## config.mk

```make
export PLATFORM = asap7
export DESIGN_NAME = debounce_button_array
export DESIGN_NICKNAME = d
export VERILOG_FILES = /design/src/rtl/debounce_pkg.sv /design/src/rtl/debounce_button_array_channel.sv /design/src/rtl/debounce_button_array.sv
export SDC_FILE = /design/constraint.sdc
export NUM_CORES = 1
export LEC_CHECK = 0
export BUFFER_PORTS_ARGS = -buffer_cell BUFx4_ASAP7_75t_R
export CORE_MARGIN = 1.5
export CORE_UTILIZATION = 57
export CORNER = BC
export CTS_BUF_LIST = BUFx16f_ASAP7_75t_R
export CTS_CLUSTER_SIZE = 24
export DETAILED_ROUTE_END_ITERATION = 10
export PLACE_DENSITY = 0.78
export SYNTH_ARGS = -nofsm -noshare
export SYNTH_HDL_FRONTEND = slang
export SYNTH_HIERARCHICAL = 1
export SYNTH_MINIMUM_KEEP_SIZE = 0
export SYNTH_SLANG_ARGS = --single-unit
export TNS_END_PERCENT = 5
```

## constraint.sdc

```tcl
# times in ps, capacitances in fF
create_clock -name clk -period 245 [get_ports clk]
set_input_delay 49 -clock clk [delete_from_list [all_inputs] [get_ports clk]]
set_output_delay 49 -clock clk [all_outputs]
set_load 2 [all_outputs]
```

## src/rtl/debounce_pkg.sv

```systemverilog
// Shared constants, per-channel event bundle and a cycle-count helper for the
// push-button debouncer array.
package debounce_pkg;

    localparam int unsigned CLK_HZ_DEFAULT     = 32'd50_000_000;
    localparam int unsigned CNT_MAX_DEFAULT    = 32'd1_000_000;
    localparam int unsigned LONG_MAX_DEFAULT   = 32'd50_000_000;
    localparam int unsigned REPEAT_MAX_DEFAULT = 32'd10_000_000;

    typedef struct packed {
        logic level;
        logic press;
        logic rel;
        logic lng;
        logic rpt;
    } btn_evt_t;

    // Divide first so a 1 s window at 50 MHz stays inside 32 bits.
    function automatic int unsigned ms_to_cycles(input int unsigned ms,
                                                 input int unsigned clk_hz);
        return (clk_hz / 32'd1000) * ms;
    endfunction

endpackage

```

## src/rtl/debounce_button_array_channel.sv

```systemverilog
// One button channel: two-flop synchroniser, debounce window, edge pulses and
// the hold / auto-repeat timers.
module debounce_channel
    import debounce_pkg::*;
#(
    parameter int unsigned CNT_MAX    = CNT_MAX_DEFAULT,
    parameter int unsigned ACTIVE_LOW = 32'd1,
    parameter int unsigned LONG_MAX   = LONG_MAX_DEFAULT,
    parameter int unsigned REPEAT_EN  = 32'd1,
    parameter int unsigned REPEAT_MAX = REPEAT_MAX_DEFAULT
) (
    input  logic     clk_i,
    input  logic     reset_i,
    input  logic     btn_raw_i,
    output btn_evt_t evt_o,
    output logic     press_d_o
);

    localparam int unsigned CNT_W  = $clog2(CNT_MAX + 32'd1);
    localparam int unsigned HOLD_W = $clog2(LONG_MAX + 32'd1);
    localparam int unsigned REP_W  = $clog2(REPEAT_MAX + 32'd1);

    localparam logic              INACTIVE = (ACTIVE_LOW != 32'd0) ? 1'b1 : 1'b0;
    localparam logic [CNT_W-1:0]  CNT_TOP  = CNT_W'(CNT_MAX);
    localparam logic [HOLD_W-1:0] HOLD_TOP = HOLD_W'(LONG_MAX);
    localparam logic [HOLD_W-1:0] HOLD_PRE = HOLD_W'(LONG_MAX - 32'd1);
    localparam logic [REP_W-1:0]  REP_PRE  = REP_W'(REPEAT_MAX - 32'd1);

    logic              sync0_q, sync1_q;
    logic              stable_q, stable_d;
    logic              prev_q;
    logic [CNT_W-1:0]  cnt_q, cnt_d;
    logic [HOLD_W-1:0] hold_q, hold_d;
    logic [REP_W-1:0]  rep_q, rep_d;
    logic              press_q, press_d;
    logic              rel_q, rel_d;
    logic              long_q, long_d;
    logic              rpt_q, rpt_d;
    logic              pressed_s;

    // Debounce window, edge detection and hold/repeat next-state.
    always_comb begin
        pressed_s = sync1_q ^ INACTIVE;
        stable_d  = stable_q;
        cnt_d     = '0;
        hold_d    = hold_q;
        rep_d     = rep_q;
        press_d   = stable_q & ~prev_q;
        rel_d     = ~stable_q & prev_q;
        long_d    = 1'b0;
        rpt_d     = 1'b0;

        if (pressed_s != stable_q) begin
            if (cnt_q == CNT_TOP) begin
                stable_d = pressed_s;
                cnt_d    = '0;
            end else begin
                cnt_d = cnt_q + CNT_W'(1);
            end
        end else begin
            cnt_d = '0;
        end

        // Decisions use the pre-edge level, so a release landing on the
        // long-press edge still lets that long pulse out.
        if (!stable_q) begin
            hold_d = '0;
            rep_d  = '0;
        end else if (press_d) begin
            hold_d = '0;
            rep_d  = '0;
        end else if (hold_q != HOLD_TOP) begin
            hold_d = hold_q + HOLD_W'(1);
            long_d = (hold_q == HOLD_PRE);
        end else if (REPEAT_EN != 32'd0) begin
            if (rep_q == REP_PRE) begin
                rep_d = '0;
                rpt_d = 1'b1;
            end else begin
                rep_d = rep_q + REP_W'(1);
            end
        end else begin
            rep_d = '0;
        end
    end

    // Channel state and registered outputs.
    always_ff @(posedge clk_i) begin
        if (reset_i) begin
            sync0_q  <= INACTIVE;
            sync1_q  <= INACTIVE;
            stable_q <= 1'b0;
            prev_q   <= 1'b0;
            cnt_q    <= '0;
            hold_q   <= '0;
            rep_q    <= '0;
            press_q  <= 1'b0;
            rel_q    <= 1'b0;
            long_q   <= 1'b0;
            rpt_q    <= 1'b0;
        end else begin
            sync0_q  <= btn_raw_i;
            sync1_q  <= sync0_q;
            stable_q <= stable_d;
            prev_q   <= stable_q;
            cnt_q    <= cnt_d;
            hold_q   <= hold_d;
            rep_q    <= rep_d;
            press_q  <= press_d;
            rel_q    <= rel_d;
            long_q   <= long_d;
            rpt_q    <= rpt_d;
        end
    end

    assign evt_o = '{level: stable_q, press: press_q, rel: rel_q, lng: long_q, rpt: rpt_q};
    assign press_d_o = press_d;

endmodule

```

## src/rtl/debounce_button_array.sv

```systemverilog
// N independent debounced button channels plus a registered any-press flag
// aligned with the per-channel press pulses.
module debounce_button_array
    import debounce_pkg::*;
#(
    parameter int unsigned N_BTN      = 32'd4,
    parameter int unsigned CNT_MAX    = CNT_MAX_DEFAULT,
    parameter int unsigned ACTIVE_LOW = 32'd1,
    parameter int unsigned LONG_MAX   = LONG_MAX_DEFAULT,
    parameter int unsigned REPEAT_EN  = 32'd1,
    parameter int unsigned REPEAT_MAX = REPEAT_MAX_DEFAULT
) (
    input  logic             clk,
    input  logic             reset,
    input  logic [N_BTN-1:0] btn_raw,
    output logic [N_BTN-1:0] btn_level,
    output logic [N_BTN-1:0] press_pulse,
    output logic [N_BTN-1:0] release_pulse,
    output logic [N_BTN-1:0] long_pulse,
    output logic [N_BTN-1:0] repeat_pulse,
    output logic             any_press
);

    btn_evt_t         evt_s [N_BTN];
    logic [N_BTN-1:0] press_next_s;
    logic             any_press_q;

    for (genvar i = 0; i < N_BTN; i++) begin : g_ch
        debounce_channel #(
            .CNT_MAX    (CNT_MAX),
            .ACTIVE_LOW (ACTIVE_LOW),
            .LONG_MAX   (LONG_MAX),
            .REPEAT_EN  (REPEAT_EN),
            .REPEAT_MAX (REPEAT_MAX)
        ) u_ch (
            .clk_i     (clk),
            .reset_i   (reset),
            .btn_raw_i (btn_raw[i]),
            .evt_o     (evt_s[i]),
            .press_d_o (press_next_s[i])
        );

        assign btn_level[i]     = evt_s[i].level;
        assign press_pulse[i]   = evt_s[i].press;
        assign release_pulse[i] = evt_s[i].rel;
        assign long_pulse[i]    = evt_s[i].lng;
        assign repeat_pulse[i]  = evt_s[i].rpt;
    end

    // OR of the channels' next press values, so the flag lines up with press_pulse.
    always_ff @(posedge clk) begin
        if (reset) begin
            any_press_q <= 1'b0;
        end else begin
            any_press_q <= |press_next_s;
        end
    end

    assign any_press = any_press_q;

endmodule

```

==> results list, run 1 <==
- Number of hold violations in the final report: 0
- In this run the number of H-tree levels came out at 1.
* Hold Path Class: input port to register
- At the pin with the least slew margin, the transition time is 67.21 ps.
* Gate count of the mapped netlist: 1601
- Cell internal power was estimated by the tool at 2.668 mW.
- In the final design database the tool counted 1683 nets.
- Avg Synthesized Cell Area: 0.1339 um2
- WHS Endpoint: g_ch[0].u_ch/sync0_q$_SDFF_PP1_
- The max-slew violation count is 0.
* Cell depth of the worst hold path: 2
- Adding up every negative setup slack in the final design gives 0 ps.
- The floorplan has 71 rows.
- In this run the power spent charging and discharging nets is 700.0 uW.
- Fill cells in the final layout number 1883.
- Maximum clock frequency: 4149 MHz
- Yosys cell types: 35
- Using the TritonRoute via totals, the vias-per-cell ratio works out to 7.460.
* Share of cells above drive strength 1: 0.2735
- Synthesis produced a netlist with a net count of 1607.
- Once the clock tree was built, the resizer swapped 0 gates to a different size.
* Final critical-path required period: 241.0 ps
* Vertical extent of the die: 22.39 um
- Core Box Area: 370.6 um2
- The placed instances occupy a cell area of 224.3 um2.
- Initial standard-cell utilization of the core: 0.5784
- Kind of critical path: register to register
- 27 I/O pins were placed.
- Detailed placement ended at an HPWL of 2.334 mm.
* Worst reg2reg path startpoint: g_ch[1].u_ch/hold_q[2]$_SDFFE_PP0P_
- Counting cells, the worst reg-to-reg path comes to 6.
- Skew-Pair Late Insertion Delay: 57 ps
- Clock slew seen by the registers of the worst setup and hold paths: 16 ps
- Average detailed-routed wire length per instance: 1.783 um
- Leaving out fill and tap cells, the most frequent cell in the layout is DFFHQNx1.
- For this run, the number of Yosys warnings is 36.
* Worst setup slack after layout: 3.988 ps
- In this run the critical register-to-register path is captured at g_ch[1].u_ch/rep_q[7]$_SDFFE_PP0N_.
- The first global-routing pass estimated 5.547 mm of wire.
* Gpl congestion: 0.5702
- Setup repair after global routing left no endpoint under its margin.
* Origin of the worst min-delay path: btn_raw[0]
* Portion of total power attributed to combinational logic: 0.007
- Headroom to the max-slew limit came out at 0.7900.
- In the layout the commonest cells are 310 x DFFHQNx1, 201 x AND3x1, 139 x INVx1.
* Total Routed Length: 3.264 mm
* Total overflow reported by the global router: 0
* Overall die width: 22.39 um
* Number of port buffers: 26
- Clock tree synthesis selected as its root buffer the cell BUFx16f.
* Post-CTS repair timing setup buffer count: 0
* Number of violations reported at the end of detailed-routing iteration 0: 361
- For this run, global-route usage on M2 was measured as 0.1813.
- Remaining antenna violation count: 0
- Crit path arrival time: 291 ps
- Of the total power, the share spent switching nets is 0.2079.
* M3 global-route usage: 0.1643
- Pwr Density: 14550 nW/um2
* Multi-input combinational cell area: 111.2 um2
- Antenna fix cells: 0
- Max-cap violations: 0
- In this run, synthesis produced a sequential element count of 313.
- Dividing the final minimum period by the clock period gives 0.9837.
* Register area: 91.31 um2
* Post-CTS Hold Fix Bufs: 0
* Largest fanout of any net on the critical path: 9
- For the worst setup path, the data required time is 295 ps.
- The longest clock path from root to sink contains 3 buffers.
- P&R area growth vs syn: 7.958%
* Nature of the critical path endpoint: register
- The tree built by TritonCTS fans out to 313 sinks.
* Fraction of the yosys area taken by sequential cells: 0.4258
- Part of the power in registers: 0.573
* Vias in the first global route: 12849
- Peak-usage layer in the global routing report: M2
- Power comes to 3.368 mW.
* Utilization of the core after routing: 0.6244
- Of the total power, the clock network draws 0.420.
- In the routed design, unresolved DRC markers number 0.
- Pre-Repair DR Iteration Count: 4
* Overall via count from detail_route: 13659
- Across the routed clock network, the largest skew measured is 6.905 ps.
- Worst IR drop on VDD: 5795 uV
- With fillers left out, the area of the finished cells amounts to 231.4 um2.
- In this run the cell area of the synthesized design comes to 214.4 um2.
- Entering global routing, the biggest net connects 33 pins.
- Setup Viol. Count Final: 0
* TritonCTS clock tree: done
* M4 track demand over resource in global routing: 0.01092
* Die footprint: 501.4 um2
- FF-to-FF setup slack: 4 ps
* Run status: completed
- In the global route stage, overall resource usage came out at 0.07643.
- The worst setup path is launched from a register.
* Placement-stage worst setup slack: 8.869 ps
- Static power due to leakage: 155.6 nW
* CTS Buf Count: 18
==> registers in the layout (all words and copies together), names as in the netlist <==
register,count
any_press,1
g_ch.u_ch/cnt_q,80
g_ch.u_ch/hold_q,104
g_ch.u_ch/long_q,4
g_ch.u_ch/press_q,4
g_ch.u_ch/prev_q,4
g_ch.u_ch/rel_q,4
g_ch.u_ch/rep_q,96
g_ch.u_ch/rpt_q,4
g_ch.u_ch/stable_q,4
g_ch.u_ch/sync0_q,4
g_ch.u_ch/sync1_q,4
==> power groups by stage <==
stage | Combinational (mW) | Sequential [mW] | Clock (mW)
global route | 0.0232 | 1.93 | 1.49
floorplan | 0.0129 | 1.99 | 0
global placement | 0.0219 | 1.99 | 0
finish | 0.0221 | 1.93 | 1.42
detailed placement | 0.0221 | 1.99 | 0
CTS | 0.0222 | 1.93 | 1.44
==> worst max path at each step <==
stage	start	endpoint	depth (start not counted)
finish	g_ch[1].u_ch/hold_q[2]$_SDFFE_PP0P_	g_ch[1].u_ch/rep_q[7]$_SDFFE_PP0N_	6
global route	g_ch[2].u_ch/hold_q[3]$_SDFFE_PP0P_	g_ch[2].u_ch/rep_q[20]$_SDFFE_PP0N_	6
CTS	g_ch[2].u_ch/hold_q[3]$_SDFFE_PP0P_	g_ch[2].u_ch/rep_q[20]$_SDFFE_PP0N_	6
detailed placement	g_ch[1].u_ch/cnt_q[2]$_SDFF_PP0_	g_ch[1].u_ch/cnt_q[19]$_SDFF_PP0_	7
global placement	g_ch[1].u_ch/cnt_q[2]$_SDFF_PP0_	g_ch[1].u_ch/cnt_q[19]$_SDFF_PP0_	7
floorplan	g_ch[0].u_ch/cnt_q[0]$_SDFF_PP0_	g_ch[0].u_ch/cnt_q[16]$_SDFF_PP0_	7
==> cells by family (layout without fill, tap and decap cells) <==
logic type	count (synthesis)	after routing	synth area share
and+or+nand+nor	868	868	0.3910
DFF	313	313	0.4258
buffers and inverters	207	295	0.05543
AOI/OAI and AO/OA	141	141	0.07346
xor gates and xnor gates	72	72	0.05428
==> layout make-up <==
class                   instances  share of cell area
clock buffers                  19             0.02634
multi-input cells            1081              0.4805
clock inverters                13            0.004410
repair buffers                129             0.05091
well taps                     142             0.01789
inverters                     134             0.02533
flip-flops and latches        313              0.3946
==> synth_stat cells (all sizes together) <==
library cell / instances / area, um2
AND5: 36 / 4.724
OA21: 14 / 1.429
BUF: 73 / 6.022
XOR2: 26 / 4.170
AOI211: 4 / 0.6998
AOI21: 19 / 2.216
XNOR2: 46 / 7.465
INV: 134 / 5.861
OAI21: 63 / 7.348
OA211: 12 / 1.400
NOR3: 12 / 1.925
OR5: 24 / 2.829
DFFHQN: 313 / 91.27
NAND2: 116 / 10.15
NOR2: 62 / 5.424
AO21: 28 / 2.449
AND3: 207 / 18.20
AOI221: 1 / 0.2041
OR3: 104 / 10.21
OR4: 67 / 7.115
NAND3: 10 / 1.604
AND4: 75 / 7.655
AND2: 97 / 8.602
OR2: 58 / 5.395
==> metrics by stage <==
stage | instances | hold WS [ps]
final | 1831 | 10.56
after global routing | 1831 | 7.302
after CTS | 1831 | 7.005
after detailed placement | 1799 | 30.72
after global placement | 1799 | 30.69
after floorplan | 1601 | 30.38
==> critical path, cell delays in order, from the launching register on <==
cell,delay [ps]
DFFHQNx1,48
AND4x1,25
AND5x1,37
AND5x2,44
NAND3x1,28
OA21x2,32
AND2x2,19
==> per-layer routing <==
| metal | wire, um | share of wire | vias up |
|---|---|---|---|
| M7 | 0 | 0 | - |
| M6 | 0 | 0 | 0 |
| M5 | 58 | 0.018 | 0 |
| M4 | 163 | 0.050 | 55 |
| M3 | 1665 | 0.51 | 427 |
| M2 | 1377 | 0.42 | 7470 |
| M1 | - | - | 5707 |
Power figures use the tool's default switching activity.
==> run 2: changes to the inputs <==
CORE_UTILIZATION = 63   (was 57)
PLACE_DENSITY = 0.81   (was 0.78)
clock period = 250 ps   (was 245 ps; I/O delays follow)
==> run 2 against run 1 <==
Effect of this change:
- die area fell by 8.3%
- first-iteration DRC count fell by 6.9%
- core utilization rose by 6.0 points
- global-route usage rose by 0.79 points
- non-clock buffer count fell by 27
- flip-flop and latch count did not move
- total power fell by 4.8%
==> results list, run 2 (synthesis gave the netlist of run 1 again) <==
- Run status: completed
- Setup violations remaining at the end of the flow were counted as 0.
- Portion of the clock cycle consumed by the worst path in the final layout: 0.9583
- At the worst endpoint, the required time is 300 ps.
- Die footprint: 459.9 um2
- M4 routed WL: 189 um
- Summing internal, switching and leakage power gives 3.205 mW.
- The number of hold buffers added after CTS was 0.
- Total count of max-transition violations in the final report: 0
- Final critical-path required period: 239.6 ps
* Vias/cell: 7.588
- The floorplan step defined a core boundary enclosing 333.1 um2.
- In this run the tool buffered the top-level ports with 26 buffer cells.
- In this run the power density over the cells is 14060 nW/um2.
- P&R area growth vs syn: 6.374%
- M2 Routed Length: 1.321 mm
- After routing the design area is 228.0 um2.
- Share of cells above drive strength 1: 0.2618
- For this run, the post-layout net count is 1655.
* Max-cap violations: 0
- The final hold violation count was 0.
* Worst-case headroom to the max-slew limit: 0.8009
* Count of boundary I/O pins: 27
- At the pin with the least slew margin, the transition time is 63.70 ps.
* Nature of the critical path endpoint: register
- Hold Path Class: input port to register
- Worst setup skew after layout: 6.634 ps
- Number of cells upsized or downsized after cts: 0
- Gpl congestion: 0.5704
- Uppermost layer routed: M5
* Worst IR drop on VDD: 5980 uV
* Total overflow reported by the global router: 0
* Number of sinks driven by the clock tree: 313
- Setup repair after global routing left no endpoint under its margin.
- Maximum clock frequency: 4174 MHz
- Remaining antenna violation count: 0
- In the detailed route, the total length drawn on M3 is 1.683 mm.
- Flip-flop count of the largest register after layout: 104
- Most frequent cells in the layout: 310 x DFFHQNx1, 201 x AND3x1, 136 x INVx1
- Crit path arrival time: 290 ps
- The critical path is of the register to register type.
- Across every metal layer, demand over resource in global routing totals 0.08429.
- HPWL Detailed: 2.355 mm
* Total Routed Length: 3.244 mm
- The first TritonRoute pass finished after 4 iterations.
* Post-route DRC: 0
- Setup_tns: 0 ps
- Root cell of the clock tree: BUFx16f
* Post-CTS repair timing setup buffer count: 0
* Dpl cell area: 221.8 um2
- Antenna fix cells: 0
- Clock slew seen by the registers of the worst setup and hold paths: 15 ps
* TritonCTS clock tree: done
- Number of buffers on the longest clock path: 3
- Counting flops per register, the top entry is g_ch.u_ch/hold_q.
- Number of violations reported at the end of detailed-routing iteration 0: 336
- Wire length of the first global-routing pass: 5.542 mm
- The number of global-route vias before repair is 12859.
* Startpoint type of the worst setup path: register
- Static power due to leakage: 151.0 nW
- Most common cell after layout, fill and taps aside: DFFHQNx1
- The largest registers in the layout are g_ch.u_ch/hold_q (104), g_ch.u_ch/rep_q (96), g_ch.u_ch/cnt_q (80).
* Overall die width: 21.45 um
- Counting the buffers created by CTS gives 17.
* Vertical extent of the die: 21.45 um
* Num rows: 67
* Skew-Pair Late Insertion Delay: 58 ps
- Placement-stage worst setup slack: 13.84 ps
- Of all nets on the critical path, the largest fanout is 9.
* Maximum number of pins on one net before global-route repair: 34
- Overall via count from detail_route: 13598
- Once routing completed, OpenROAD measured the worst setup slack at 10.44 ps.
* Initial standard-cell utilization of the core: 0.6435
- Average detailed-routed wire length per instance: 1.810 um
- Measured on the finished design, the core utilization comes to 0.6845.
- CTS built an H-tree with a depth of 1.
-- run 2: changes by cell type in the layout (fill, tap and decap cells not counted), sizes merged --
cell	change
CKINVDC	-1
BUF	-29
INV	-1
-- run 2: routing by layer --
| metal | up-vias | track usage |
|---|---|---|
| M2 | 7456 | 0.1988 |
| M6 | 0 | 0 |
| M7 | - | 0 |
| M3 | 448 | 0.1836 |
| M4 | 48 | 0.01255 |
| M5 | 0 | 0.01084 |
| M1 | 5646 | - |
-- run 2: path summary, 6_finish.rpt --
| path | startpoint | endpoint | slack, ps | cells after the start |
|---|---|---|---|---|
| hold / removal | btn_raw[3] | g_ch[3].u_ch/sync0_q$_SDFF_PP1_ | 10 | 2 |
| hold reg to reg | g_ch[1].u_ch/sync0_q$_SDFF_PP1_ | g_ch[1].u_ch/sync1_q$_SDFF_PP1_ | 31 | 1 |
| setup reg to reg | g_ch[0].u_ch/hold_q[2]$_SDFFE_PP0P_ | g_ch[0].u_ch/rep_q[7]$_SDFFE_PP0N_ | 10 | 6 |
| setup / recovery | g_ch[0].u_ch/hold_q[2]$_SDFFE_PP0P_ | g_ch[0].u_ch/rep_q[7]$_SDFFE_PP0N_ | 10 | 6 |
-- run 2: power breakdown --
group | switching (mW) | internal, mW
sequential | 0.00169 | 1.89
combinational | 0.0117 | 0.0101
clock | 0.652 | 0.640
-- run 2: layout make-up --
cell class                 instances  area [um2]
fill                            1732       105.1
inverter                         134       5.861
sequential                       313       91.31
multi-input combinational       1081       111.2
timing repair buffer             102       9.535
clock inverter                    11      0.7436
clock buffer                      17       5.453
tap                              134       3.907
-- run 2: critical path, stage by stage (launching register included) --
cell and delay [ps]:
DFFHQNx1 47, AND4x1 25, AND5x1 38, AND5x2 42
NAND3x1 29, OA21x2 32, AND2x2 19
-- run 2: through the flow --
step                hold slack, ps  cells
global route                 7.355   1792
global placement             30.65   1764
finish                       10.14   1792
detailed placement           30.84   1764
CTS                          5.602   1792
floorplan                    30.38   1601
